`config.mk`:
```
export PLATFORM = ihp-sg13g2
export DESIGN_NAME = multi_operand_adder
export DESIGN_NICKNAME = d
export VERILOG_FILES = /design/src/rtl/multi_operand_adder.sv
export SDC_FILE = /design/constraint.sdc
export NUM_CORES = 1
export LEC_CHECK = 0
export BUFFER_PORTS_ARGS = -buffer_cell sg13g2_buf_2
export CORE_MARGIN = 17
export CORE_UTILIZATION = 40
export DETAILED_ROUTE_END_ITERATION = 16
export GPL_TIMING_DRIVEN = 1
export SLEW_MARGIN = 5
export SYNTH_ARGS = -nofsm -noshare
export SYNTH_HDL_FRONTEND = slang
export SYNTH_SLANG_ARGS = --single-unit
export TNS_END_PERCENT = 5
```
`constraint.sdc`:
```
create_clock -name clk -period 2.5 [get_ports clk]
set_clock_uncertainty 0.15 [all_clocks]
set_input_delay 0.5 -clock clk [delete_from_list [all_inputs] [get_ports clk]]
set_output_delay 0.5 -clock clk [all_outputs]
set_load 0.005 [all_outputs]
```
`src/rtl/multi_operand_adder.sv`:
```
// Two-stage multi-operand unsigned adder: a 3:2 carry-save tree feeds a registered sum/carry pair, and a final add produces the result.
// Defining ADDER_SAT_EN makes the result saturate at 2^OW-1 on overflow; left undefined, the result wraps modulo 2^OW.
module multi_operand_adder #(
    parameter int unsigned W  = 8,
    parameter int unsigned N  = 3,
    parameter int unsigned OW = W + 4
) (
    input  logic           clk,
    input  logic           rst_n,
    input  logic           in_valid,
    output logic           in_ready,
    input  logic [N*W-1:0] in_ops,
    input  logic           in_acc,
    output logic           out_valid,
    input  logic           out_ready,
    output logic [OW-1:0]  out_sum,
    output logic           out_ovf
);

    function automatic int unsigned rows_after(input int unsigned n, input int unsigned lv);
        int unsigned c;
        c = n;
        for (int unsigned i = 0; i < lv; i++)
            if (c > 2) c = 2 * (c / 3) + c % 3;
        return c;
    endfunction

    function automatic int unsigned tree_depth(input int unsigned n);
        int unsigned c;
        int unsigned d;
        c = n;
        d = 0;
        while (c > 2) begin
            c = 2 * (c / 3) + c % 3;
            d++;
        end
        return d;
    endfunction

    localparam int unsigned DEPTH = tree_depth(N);

    logic [OW-1:0] rows [DEPTH+1][N];

    for (genvar j = 0; j < N; j++) begin : g_load
        assign rows[0][j] = OW'(in_ops[j*W +: W]);
    end

    // Each level packs 3:2 outputs first, then passes leftover rows through.
    // Rows never exceed the true total, so the carry shift cannot drop a set bit.
    for (genvar l = 0; l < DEPTH; l++) begin : g_lvl
        localparam int unsigned C = rows_after(N, l);
        localparam int unsigned G = C / 3;
        for (genvar j = 0; j < N; j++) begin : g_row
            if (j < 2 * G) begin : g_csa
                localparam int unsigned B = 3 * (j / 2);
                if (j % 2 == 0) begin : g_s
                    assign rows[l+1][j] = rows[l][B] ^ rows[l][B+1] ^ rows[l][B+2];
                end else begin : g_c
                    assign rows[l+1][j] = ((rows[l][B] & rows[l][B+1]) |
                                           (rows[l][B] & rows[l][B+2]) |
                                           (rows[l][B+1] & rows[l][B+2])) << 1;
                end
            end else if (j < 2 * G + C % 3) begin : g_pass
                assign rows[l+1][j] = rows[l][j + G];
            end else begin : g_zero
                assign rows[l+1][j] = '0;
            end
        end
    end

    logic          s1_valid;
    logic [OW-1:0] s1_sum;
    logic [OW-1:0] s1_carry;
    logic          s1_acc;
    logic [OW-1:0] acc;
    logic          s2_adv;
    logic [OW+1:0] s2_total;
    logic          s2_ovf;
    logic [OW-1:0] s2_res;

    assign s2_adv   = !out_valid || out_ready;
    assign in_ready = !s1_valid || s2_adv;

    always_ff @(posedge clk or negedge rst_n) begin
        if (!rst_n) begin
            s1_valid <= 1'b0;
            s1_sum   <= '0;
            s1_carry <= '0;
            s1_acc   <= 1'b0;
        end else if (in_ready) begin
            s1_valid <= in_valid;
            if (in_valid) begin
                s1_sum   <= rows[DEPTH][0];
                s1_carry <= rows[DEPTH][1];
                s1_acc   <= in_acc;
            end
        end
    end

    always_comb begin
        s2_total = {2'b00, s1_sum} + {2'b00, s1_carry} + (s1_acc ? {2'b00, acc} : '0);
        s2_ovf   = |s2_total[OW+1:OW];
`ifdef ADDER_SAT_EN
        s2_res   = s2_ovf ? '1 : s2_total[OW-1:0];
`else
        s2_res   = s2_total[OW-1:0];
`endif
    end

    always_ff @(posedge clk or negedge rst_n) begin
        if (!rst_n) begin
            out_valid <= 1'b0;
            out_sum   <= '0;
            out_ovf   <= 1'b0;
            acc       <= '0;
        end else if (s2_adv) begin
            out_valid <= s1_valid;
            if (s1_valid) begin
                out_sum <= s2_res;
                out_ovf <= s2_ovf;
                acc     <= s2_res;
            end
        end
    end

endmodule

```
## After elaboration in Yosys (flattened, before gate mapping)

Index checks and enable logic that the tools add are counted.

| word-level totals | value |
|---|---|
| flip-flop bits (word level) | 39 |
| bits in latches | 0 |
| bits in writable memories | 0 |
| bits in read-only memories | 0 |
| input port bits | 29 |
| output and inout bits | 15 |
| word-level logic and storage cells | 24 |
| memories kept | 0 |

| cells by class | value |
|---|---|
| add/subtract/negate cells | 2 |
| multiply operators | 0 |
| div/mod/pow operators | 0 |
| order comparisons | 0 |
| equality and inequality tests | 0 |
| shifts and indexed selects | 0 |
| muxes and demuxes | 1 |
| bitwise gates (word level) | 7 |
| reductions and logical operators | 7 |

Operators with widths:

| kind | number |
|---|---|
| 8-bit bitwise AND | 3 |
| 8-bit bitwise OR | 2 |
| 8-bit bitwise XOR | 2 |
| 13-bit by 12-bit adder with 14-bit output | 1 |
| 12-bit by 12-bit adder with 13-bit output | 1 |
| 12-bit two-way mux | 1 |
| 2-bit AND reduction | 2 |
| 1-bit zero test | 2 |
| 1-bit logical OR | 2 |
| 2-bit OR reduction | 1 |

## Longest topological paths before layout

Gate-level depths: netlist of run 1.

| logic depth | value |
|---|---|
| depth in word-level cells | 4 |
| depth in mapped cells | 10 |

## Worst setup path before layout of run 1

Ideal clock, no wire load.

| path | value |
|---|---|
| path type | register -> register |
| start | register s1_acc |
| end | register out_sum[11] |
| library setup time | 0.119 ns |
| arrival | 1.437 ns |
| data required time | 2.231 ns |
| path slack | 0.794 ns |
| stages on the path, launching flop included | 10 |
| buffers on the path | 1 |
| period minus slack after synthesis | 1.706 ns |
| cell sequence | dfrbpq_1 > buf_4 > nand2_1 > xnor2_1 > nor4_1 > or4_1 > a221oi_1 > o21ai_1 > or4_1 > nand3_1 |

| on the way | value |
|---|---|
| longest elaborated chain between the ends | 2 |

RTL lines:

| element | line | text |
|---|---|---|
| start: declaration | 74 | `logic s1_acc;` |
| start signal: assignment | 95 | `s1_acc <= in_acc;` |
| 12-bit two-way mux | 101 | `s2_total = {2'b00, s1_sum} + {2'b00, s1_carry} + (s1_acc ? {2'b00, acc} : '0);` |
| 13-bit by 12-bit adder with 14-bit output | 101 |  |
| end signal: assignment | 119 | `out_sum <= s2_res;` |
| end: declaration | 16 | `output logic [OW-1:0] out_sum,` |

No other way between the ends.
A chain may end at the register's enable or synchronous reset.

## Final worst setup path of run 1

Same ends and word-level chain as after synthesis.

==> flow_metrics.tcl, run 1 <==
set metrics [dict create \
    setup_viol_count_final 0 \
    floorplan.initialDensity_pct 41.5 \
    critPathCaptureType "flop" \
    final-max-slew-violation-count 0 \
    cap_violations 0 \
    ys.flop_type "sg13g2_dfrbpq_1" \
    route.detailed.drc 0 \
    gpl.final_weighted_congestion 0.509 \
    power.sequential.fraction_pct 49.7 \
    cts.reportedPaths.clkPinSlew_ns 0.04 \
    rsz0062_at_grt "false" \
    max-slew-margin-rel_pct 88.4 \
    clk_root_buf "sg13g2_buf_4" \
    clock_power_share_pct 12.5 \
    post_cts_resize_count 0 \
    wl_metal3_mm 3.24 \
    cp.arrival_ns 2.06 \
    combinationalPowerShare_pct 37.8 \
    layout_commonest_cell "sg13g2_buf_2" \
    critical_path.slowest_cell "sg13g2_dfrbpq_1" \
    start_kind "flop" \
    tritoncts.num_buffers 9 \
    cts_htree_levels 3 \
    die_span_x_um 136 \
    mappedNetlistNets 320 \
    hold_buffers 0 \
    drive_above_1_share_pct 16.0 \
    crit_path_max_incr_delay_ns 0.25 \
    synth.ff_latch_count 32 \
    period_needed_ns 2.10 \
    io_pins 44 \
    dpl.hpwl_mm 5.95 \
    placementRows 26 \
    die-area_um2 18400 \
    p_per_area_nw_per_um2 423 \
    pins_over_their_fanout_limit 0 \
    synth_sequential_area_ratio_pct 38.0 \
    cp_max_fo 8 \
    dr_vias_cell 6.00 \
    number_of_antenna_diodes 0 \
    grt_pass1_wl_mm 12.1 \
    globalRouteOverflowTotal 0 \
    clkLatencyLatePin_ns 0.23 \
    tritoncts_clock_tree "done" \
    drt-initial-drc-count 79 \
    power.internal_mw 1.35 \
    floorplan.core_area_um2 9950 \
    final_nets 381 \
    num_vias 2100 \
    timing.fmax_mhz 476 \
    cts-root-to-sink-buffers 2 \
    yosys.area.top_type_share_pct 38.0 \
    switching_power_uw 632 \
    yosys-top-cells-area "sg13g2_dfrbpq_1 (38%), sg13g2_xnor2_1 (8.4%), sg13g2_o21ai_1 (8.1%)" \
    power.static_leakage_nw 348 \
    synth_warnings 1 \
    syn_to_final_growth_pct 13.3 \
    metal4_length_um 89 \
    switching_share_pct 31.9 \
    cp_data_required_time_ns 2.46 \
    synthesis.area_per_instance_um2 14.2 \
    cp_top_family "simple AND/OR/NAND/NOR gates" \
    number_of_antenna_violations_at_the_first_check_in_global_routing 0 \
    timing_worst_slew_pin_value_ns 0.291 \
    antenna_violating_nets_post_route 0 \
    drt_first_pass_iters 4 \
    tapcell.inserted 0 \
    wl_metal2_mm 4.03 \
    timing.setup.tns_ns 0 \
    port_buffers 43 \
    critPathMostFrequentCell "sg13g2_buf_1" \
    design_power_total_mw 1.98 \
    chipHeight_um 136 \
    cts.repair_timing.setup_buffer_count 0 \
    nFillCells 615 \
    worstPathCellList "buf_1 > buf_1 > nand2_1 > xnor2_1 > buf_1 > nor4_1 > or4_1 > a221oi_1 > o21ai_1 > or4_1 > nand3_1" \
    mappedNetlistArea_um2 4130 \
    yosys.area.top_type "sg13g2_dfrbpq_1" \
    grt_start_max_net_pins 9 \
    numClockSinks 32 \
    irDropWorstVdd_mv 4.27 \
    holdCritPathClass "flop to flop" \
    drt-wirelength-per-cell_um 21.0 \
    via_count_of_the_first_global_routing_pass 2111 \
    crit_buf_inv 3 \
    layout_common_cells "sg13g2_buf_2 (44), sg13g2_nand2_1 (40), sg13g2_o21ai_1 (37)" \
    synth.lib_cells_used.distinct 30 \
    dpl_worst_slack_ns 0.426 \
    syn_inst 291 \
    grtUsageTotal_pct 5.87 \
    run_status "completed" \
    final_min_period_over_clock_period_pct 84.0 \
    routed_wl_mm 7.36 \
    finalWorstSetupSlack_ns 0.400 \
    path_class "flop to flop" \
    timing.final.hold_violations 0 \
]
==> power groups by stage <==
stage / clock, mW / combinational [mW] / sequential (mW)
3_3_place_gp: 0 / 0.731 / 0.990
2_1_floorplan: 0 / 0.550 / 0.960
3_5_place_dp: 0 / 0.749 / 0.992
5_1_grt: 0.279 / 0.846 / 1.00
4_1_cts: 0.257 / 0.751 / 0.985
6_report: 0.248 / 0.748 / 0.982
==> cell families (layout without fill, tap and decap cells) <==
family | after synthesis | after routing | share of synthesized area [%]
XOR/XNOR | 38 | 38 | 13.4
AND/OR/NAND/NOR | 123 | 123 | 25.2
flip-flops | 32 | 32 | 38.0
multiplexers | 2 | 2 | 0.879
buffers and inverters | 16 | 75 | 3.12
AO/OA/AOI/OAI | 80 | 80 | 19.5
==> through the flow <==
step / cells / hold slack (ns) / util, % / area, µm²
floorplan: 291 / 0.120 / - / 4130
global placement: 341 / 0.138 / 45.7 / 4550
detailed placement: 341 / 0.134 / 45.7 / 4550
CTS: 350 / 0.144 / 47.0 / 4680
global route: 350 / 0.165 / 47.0 / 4680
finish: 350 / 0.141 / 47.0 / 4680
==> state kept, by name (all words and copies together), names as in the netlist <==
name / count
s1_sum: 8
s1_carry: 8
s1_valid: 1
s1_acc: 1
out_ovf: 1
out_valid: 1
out_sum: 12
==> final cells by class <==
| cell class | instances | area (µm²) | area share [%] |
|---|---|---|---|
| inverters | 7 | 38.1 | 0.815 |
| multi-input cells | 243 | 2430 | 52.0 |
| flip-flops and latches | 32 | 1570 | 33.5 |
| repair buffers | 59 | 508 | 10.9 |
| clock buffers | 9 | 131 | 2.79 |
==> path summary, 6_finish.rpt <==
check | start | end | slack, ns | depth (start not counted)
setup / recovery | s1_acc$_DFFE_PN0P_ | out_sum[11]$_DFFE_PN0P_ | 0.40 | 11
hold / removal | out_ovf$_DFFE_PN0P_ | out_ovf$_DFFE_PN0P_ | 0.14 | 2
setup reg to reg | s1_acc$_DFFE_PN0P_ | out_sum[11]$_DFFE_PN0P_ | 0.40 | 11
hold reg to reg | out_ovf$_DFFE_PN0P_ | out_ovf$_DFFE_PN0P_ | 0.14 | 2
max in group asynchronous | rst_n | s1_sum[4]$_DFFE_PN0P_ | 1.41 | 3
min in group asynchronous | rst_n | out_sum[2]$_DFFE_PN0P_ | 0.33 | 1
==> worst min-delay path: cells and delay by family, from the launching register on <==
kind | cells | cell delay [ns]
DFF | 1 | 0.18
AOI/OAI and AO/OA | 1 | 0.04
and+or+nand+nor | 1 | 0.04
==> synth_stat cells (3+ instances only) <==
cell type         n
sg13g2_nor2_1    30
sg13g2_nand3b_1   3
sg13g2_and2_1     5
sg13g2_nand3_1   10
sg13g2_a21oi_1   19
sg13g2_o21ai_1   37
sg13g2_nand2b_1   4
sg13g2_nand2_1   40
sg13g2_a22oi_1    9
sg13g2_dfrbpq_1  32
sg13g2_nor3_1    13
sg13g2_xnor2_1   24
sg13g2_or4_1      3
sg13g2_buf_1      6
sg13g2_or2_1      5
sg13g2_a221oi_1   4
sg13g2_a21o_1    11
sg13g2_inv_1      7
sg13g2_xor2_1    14
==> per-layer routing <==
layer / part of all wire, % / global-route usage [%] / vias to the layer above
Metal5: 0.027 / 0 / -
Metal4: 1.2 / 0.0767 / 2
Metal3: 44 / 9.58 / 23
Metal2: 55 / 14.4 / 920
Metal1: - / - / 1155
Note: power is estimated with default switching activity, not from simulation.
==> inputs of run 2 (changes only) <==
==> constraint.sdc (replaced) <==
create_clock -name clk -period 1.88 [get_ports clk]
set_clock_uncertainty 0.15 [all_clocks]
set_input_delay 0.376 -clock clk [delete_from_list [all_inputs] [get_ports clk]]
set_output_delay 0.376 -clock clk [all_outputs]
set_load 0.005 [all_outputs]
==> flow_metrics.tcl, run 2 (synthesis results as in run 1) <==
set metrics [dict create \
    antenna_violating_nets_post_route 0 \
    layout_common_cells "sg13g2_buf_2 (44), sg13g2_nand2_1 (40), sg13g2_o21ai_1 (37)" \
    number_of_flip_flops_in_the_largest_register 12 \
    floorplan.initialDensity_pct 41.5 \
    cp_top_family "simple AND/OR/NAND/NOR gates" \
    drt_first_pass_iters 4 \
    multi_input_area_um2 2440 \
    hold_buffers 0 \
    critPathMostFrequentCell "sg13g2_nand3_1" \
    number_of_antenna_diodes 0 \
    final_min_period_over_clock_period_pct 90.5 \
    drt-wirelength-per-cell_um 20.7 \
    setup_viol_count_final 0 \
    numClockSinks 32 \
    cp_max_fo 6 \
    irDropWorstVdd_mv 9.83 \
    timing.setup.tns_ns 0 \
    final-max-slew-violation-count 0 \
    clkLatencyLatePin_ns 0.22 \
    timing.fmax_mhz 588 \
    io_pins 44 \
    critPathCaptureType "flop" \
    cp_data_required_time_ns 1.83 \
    dpl.hpwl_mm 6.01 \
    switching_share_pct 31.8 \
    die-area_um2 18400 \
    grt_pass1_wl_mm 12.4 \
    tritoncts.num_buffers 9 \
    number_of_antenna_violations_at_the_first_check_in_global_routing 0 \
    timing_worst_slew_pin_value_ns 0.257 \
    tritoncts_clock_tree "done" \
    combinationalPowerShare_pct 38.8 \
    port_buffers 43 \
    cts_htree_levels 3 \
    nFillCells 616 \
    die_span_x_um 136 \
    cap_violations 0 \
    clk_root_buf "sg13g2_buf_4" \
    crit_path_max_incr_delay_ns 0.29 \
    switching_power_uw 848 \
    top_register "out_sum" \
    run_status "completed" \
    biggestRegsByFlops "out_sum x12, s1_carry x8, s1_sum x8" \
    via_count_of_the_first_global_routing_pass 2160 \
    dr_vias_cell 5.95 \
    clock_power_share_pct 12.1 \
    grtUsageTotal_pct 5.93 \
    routed_wl_mm 7.44 \
    critical_path.slowest_cell "sg13g2_or4_2" \
    cts-root-to-sink-buffers 2 \
    cts.reportedPaths.clkPinSlew_ns 0.03 \
    period_needed_ns 1.70 \
    p_per_area_nw_per_um2 560 \
    drive_above_1_share_pct 16.4 \
    timing.final.hold_violations 0 \
    chipHeight_um 136 \
    layout_commonest_cell "sg13g2_buf_2" \
    cp.arrival_ns 1.65 \
    num_vias 2136 \
    route.detailed.drc 0 \
    placementRows 26 \
    pins_over_their_fanout_limit 0 \
    power.sequential.fraction_pct 49.0 \
    drt-initial-drc-count 141 \
    start_kind "flop" \
    whs_ns 0.135 \
    globalRouteOverflowTotal 0 \
    path_class "flop to flop" \
    power.static_leakage_nw 343 \
    tapcell.inserted 0 \
    max-slew-margin-rel_pct 89.7 \
    syn_to_final_growth_pct 15.4 \
    power.internal_mw 1.82 \
    gpl.final_weighted_congestion 0.511 \
    rsz0062_at_grt "false" \
    seq_area_um2 1570 \
    worstPathCellList "buf_2 > nand2_1 > xnor2_1 > nor3_1 > a221oi_1 > or4_2 > o21ai_1 > buf_1 > nand3_1 > nand3_1" \
    grt_start_max_net_pins 9 \
    floorplan.core_area_um2 9950 \
    holdCritPathClass "flop to flop" \
    crit_buf_inv 2 \
    final_nets 390 \
]
## run 2: cell types whose count changed in the layout (fill, tap and decap cells not counted)
cell / change
sg13g2_buf_1: +8
sg13g2_buf_8: +1
sg13g2_dfrbpq_1: -1
sg13g2_dfrbpq_2: +1
sg13g2_nor2_1: -1
sg13g2_nor2_2: +1
## run 2: path summary, 6_finish.rpt
kind / to / startpoint / cells after the start / slack, ns
setup / recovery: out_sum[11]$_DFFE_PN0P_ / s1_acc$_DFFE_PN0P_ / 10 / 0.18
hold / removal: out_ovf$_DFFE_PN0P_ / out_ovf$_DFFE_PN0P_ / 2 / 0.14
setup reg to reg: out_sum[11]$_DFFE_PN0P_ / s1_acc$_DFFE_PN0P_ / 10 / 0.18
hold reg to reg: out_ovf$_DFFE_PN0P_ / out_ovf$_DFFE_PN0P_ / 2 / 0.14
max in group asynchronous: out_sum[11]$_DFFE_PN0P_ / rst_n / 2 / 1.03
min in group asynchronous: out_ovf$_DFFE_PN0P_ / rst_n / 1 / 0.22
## run 2: stage by stage
| stage | area (µm²) | worst slack, ns | instances | power, mW | utilization [%] |
|---|---|---|---|---|---|
| 3_3_place_gp | 4600 | 0.161 | 347 | 2.31 | 46.3 |
| 3_5_place_dp | 4600 | 0.0899 | 347 | 2.34 | 46.3 |
| 2_1_floorplan | 4130 | 0.174 | 291 | 2.01 | - |
| 6_report | 4760 | 0.178 | 359 | 2.67 | 47.9 |
| 4_1_cts | 4740 | 0.0716 | 356 | 2.67 | 47.6 |
| 5_1_grt | 4760 | 0.0416 | 359 | 2.88 | 47.9 |
## run 2: power groups by stage
stage | Combinational (mW) | Clock, mW | Sequential [mW]
6_report | 1.04 | 0.324 | 1.31
5_1_grt | 1.17 | 0.367 | 1.34
4_1_cts | 1.02 | 0.337 | 1.31
3_5_place_dp | 1.02 | 0 | 1.32
3_3_place_gp | 0.999 | 0 | 1.32
2_1_floorplan | 0.731 | 0 | 1.28
## run 2: metal layers
metal	track usage [%]	vias to the layer above	wire length (µm)
Metal5	0	-	0
Metal4	0	0	126
Metal3	9.60	23	3250
Metal2	14.7	934	4060
Metal1	-	1179	-
## run 2: repair_timing
item                                    4_1_cts  5_1_grt
gates resized for setup                       0        3
endpoints found under the setup margin        0        6
setup buffers                                 0        3
## run 2: worst min-delay path, cell delays in order (launching register included)
cell	delay [ns]
sg13g2_dfrbpq_1	0.18
sg13g2_nand2_1	0.04
sg13g2_o21ai_1	0.04
## run 2: layout make-up
cell class	count	area share (%)
clock buffer	9	2.74
inverter	7	0.800
multi-input combinational	243	51.1
sequential	32	32.9
timing repair buffer	68	12.4
==> inputs of run 3 (changes only) <==
--- a/config.mk
+++ b/config.mk
@@ -5,7 +5,7 @@
 export SDC_FILE = /design/constraint.sdc
 export NUM_CORES = 1
 export LEC_CHECK = 0
-export BUFFER_PORTS_ARGS = -buffer_cell sg13g2_buf_2
+export BUFFER_PORTS_ARGS = -buffer_cell sg13g2_buf_1
 export CORE_MARGIN = 17
 export CORE_UTILIZATION = 40
 export DETAILED_ROUTE_END_ITERATION = 16
==> flow_metrics.tcl, run 3 (synthesis results as in run 1) <==
set metrics [dict create \
    timing.final.hold_violations 0 \
    timing.rr.end "out_sum[11]$_DFFE_PN0P_" \
    irDropWorstVdd_mv 3.86 \
    die-area_um2 18400 \
    post-route-cell-area_um2 4720 \
    drt-wirelength-per-cell_um 20.0 \
    worst_hold_path.endpoint "out_ovf$_DFFE_PN0P_" \
    setup_viol_count_final 0 \
    worstPathCellList "buf_4 > nand2_1 > xnor2_1 > nor4_1 > or4_1 > a221oi_1 > o21ai_1 > or4_1 > nand3_1" \
    syn_to_final_growth_pct 14.3 \
    placementRows 26 \
    p_per_area_nw_per_um2 557 \
    tritoncts.num_buffers 9 \
    critPathCaptureType "flop" \
    route.detailed.drc 0 \
    cap_violations 0 \
    cts_htree_levels 3 \
    chipHeight_um 136 \
    final_nets 395 \
    critPathMostFrequentCell "sg13g2_or4_1" \
    cp.arrival_ns 1.75 \
    start_kind "flop" \
    layout_commonest_cell "sg13g2_buf_1" \
    cts.reportedPaths.clkPinSlew_ns 0.04 \
    timing.fmax_mhz 557 \
    power.static_leakage_nw 345 \
    critical_path.reg2reg.startpoint "s1_acc$_DFFE_PN0P_" \
    globalRouteOverflowTotal 0 \
    number_of_antenna_violations_at_the_first_check_in_global_routing 0 \
    pins_over_their_fanout_limit 0 \
    cp_max_fo 8 \
    number_of_flip_flops_in_the_largest_register 12 \
    floorplan.core_area_um2 9950 \
    io_pins 44 \
    numClockSinks 32 \
    grtUsageTotal_pct 5.56 \
    nFillCells 612 \
    clk_root_buf "sg13g2_buf_4" \
    layout_common_cells "sg13g2_buf_1 (68), sg13g2_nand2_1 (40), sg13g2_o21ai_1 (37)" \
    clkLatencyLatePin_ns 0.23 \
    top_register "out_sum" \
    via_count_of_the_first_global_routing_pass 2076 \
    cts-root-to-sink-buffers 2 \
    routed_wl_mm 7.29 \
    final_min_period_over_clock_period_pct 95.5 \
    drt_first_pass_iters 4 \
    number_of_antenna_diodes 0 \
    gpl.final_weighted_congestion 0.516 \
    antenna_violating_nets_post_route 0 \
    port_buffers 43 \
    rrSetupSlack_ns 0.08 \
    min_path_cells 2 \
    run_status "completed" \
    tritoncts_clock_tree "done" \
    drive_above_1_share_pct 5.22 \
    num_vias 2133 \
    hold_buffers 0 \
    path_class "flop to flop" \
    grt_start_max_net_pins 9 \
    dr_vias_cell 5.86 \
    grt_pass1_wl_mm 11.6 \
    floorplan.initialDensity_pct 41.5 \
    crit_path_max_incr_delay_ns 0.23 \
    reg2reg_depth 9 \
    max-slew-margin-rel_pct 90.7 \
    dp_cells 353 \
    critical_path.slowest_cell "sg13g2_dfrbpq_2" \
    post_layout_nonfiller_instances 364 \
    final-max-slew-violation-count 0 \
    holdCritPathClass "flop to flop" \
    tapcell.inserted 0 \
    biggestRegsByFlops "out_sum x12, s1_carry x8, s1_sum x8" \
    cp_data_required_time_ns 1.83 \
    period_needed_ns 1.80 \
    timing_worst_slew_pin_value_ns 0.232 \
    postPlaceCellArea_um2 4560 \
    dpl.hpwl_mm 5.93 \
    timing.hold.worst.start "out_ovf$_DFFE_PN0P_" \
    die_span_x_um 136 \
    drt-initial-drc-count 70 \
]
[run 3: final cells by class]
class | count | area, µm² | area share, %
Sequential cell | 32 | 1570 | 33.3
Inverter | 7 | 38.1 | 0.807
Clock buffer | 9 | 131 | 2.77
Timing Repair Buffer | 73 | 544 | 11.5
Multi-Input combinational cell | 243 | 2440 | 51.6
[run 3: worst max-delay path by stage]
stage | startpoint | endpoint | slack [ns] | cells past startpoint
after CTS | s1_acc$_DFFE_PN0P_ | out_sum[11]$_DFFE_PN0P_ | 0.02 | 9
final | s1_acc$_DFFE_PN0P_ | out_sum[11]$_DFFE_PN0P_ | 0.08 | 9
after global routing | s1_acc$_DFFE_PN0P_ | out_sum[11]$_DFFE_PN0P_ | -0.001 | 9
after global placement | s1_acc$_DFFE_PN0P_ | out_sum[11]$_DFFE_PN0P_ | 0.12 | 9
after detailed placement | s1_acc$_DFFE_PN0P_ | out_sum[11]$_DFFE_PN0P_ | 0.04 | 9
after floorplan | s1_acc$_DFFE_PN0P_ | out_sum[11]$_DFFE_PN0P_ | 0.17 | 9
[run 3: critical path, delay by kind of cell, from the launching register on]
family                 cells  cell delay [ns]
AO/OA/AOI/OAI              2             0.33
XOR/XNOR                   1             0.20
buffers and inverters      1             0.13
flip-flops                 1             0.23
AND/OR/NAND/NOR            5             0.63
[run 3: metal layers]
metal / vias up / routed length, µm / global-route usage (%)
Metal5: - / 0 / 0
Metal4: 0 / 61 / 0
Metal3: 12 / 3300 / 9.33
Metal2: 932 / 3930 / 13.3
Metal1: 1189 / - / -
[run 3: stage by stage]
| step | worst slack, ns | utilization [%] | power, mW | hold WS, ns | setup TNS [ns] |
|---|---|---|---|---|---|
| after global placement | 0.117 | 45.8 | 2.28 | 0.145 | 0 |
| after detailed placement | 0.0394 | 45.8 | 2.30 | 0.133 | 0 |
| final | 0.0845 | 47.4 | 2.63 | 0.139 | 0 |
| after CTS | 0.0158 | 47.1 | 2.63 | 0.144 | 0 |
| after global routing | -0.00123 | 47.4 | 2.81 | 0.148 | -0.00123 |
| after floorplan | 0.174 | - | 2.01 | 0.120 | 0 |
[run 3: power by group]
group	switching (mW)	internal, mW
clock	0.150	0.174
sequential	0.144	1.17
combinational	0.538	0.453
total	0.831	1.80
[run 3: timing repair]
| item | CTS | global route |
|---|---|---|
| setup buffers | 0 | 2 |
| endpoints found under the setup margin | 0 | 5 |
| resized for setup | 0 | 3 |
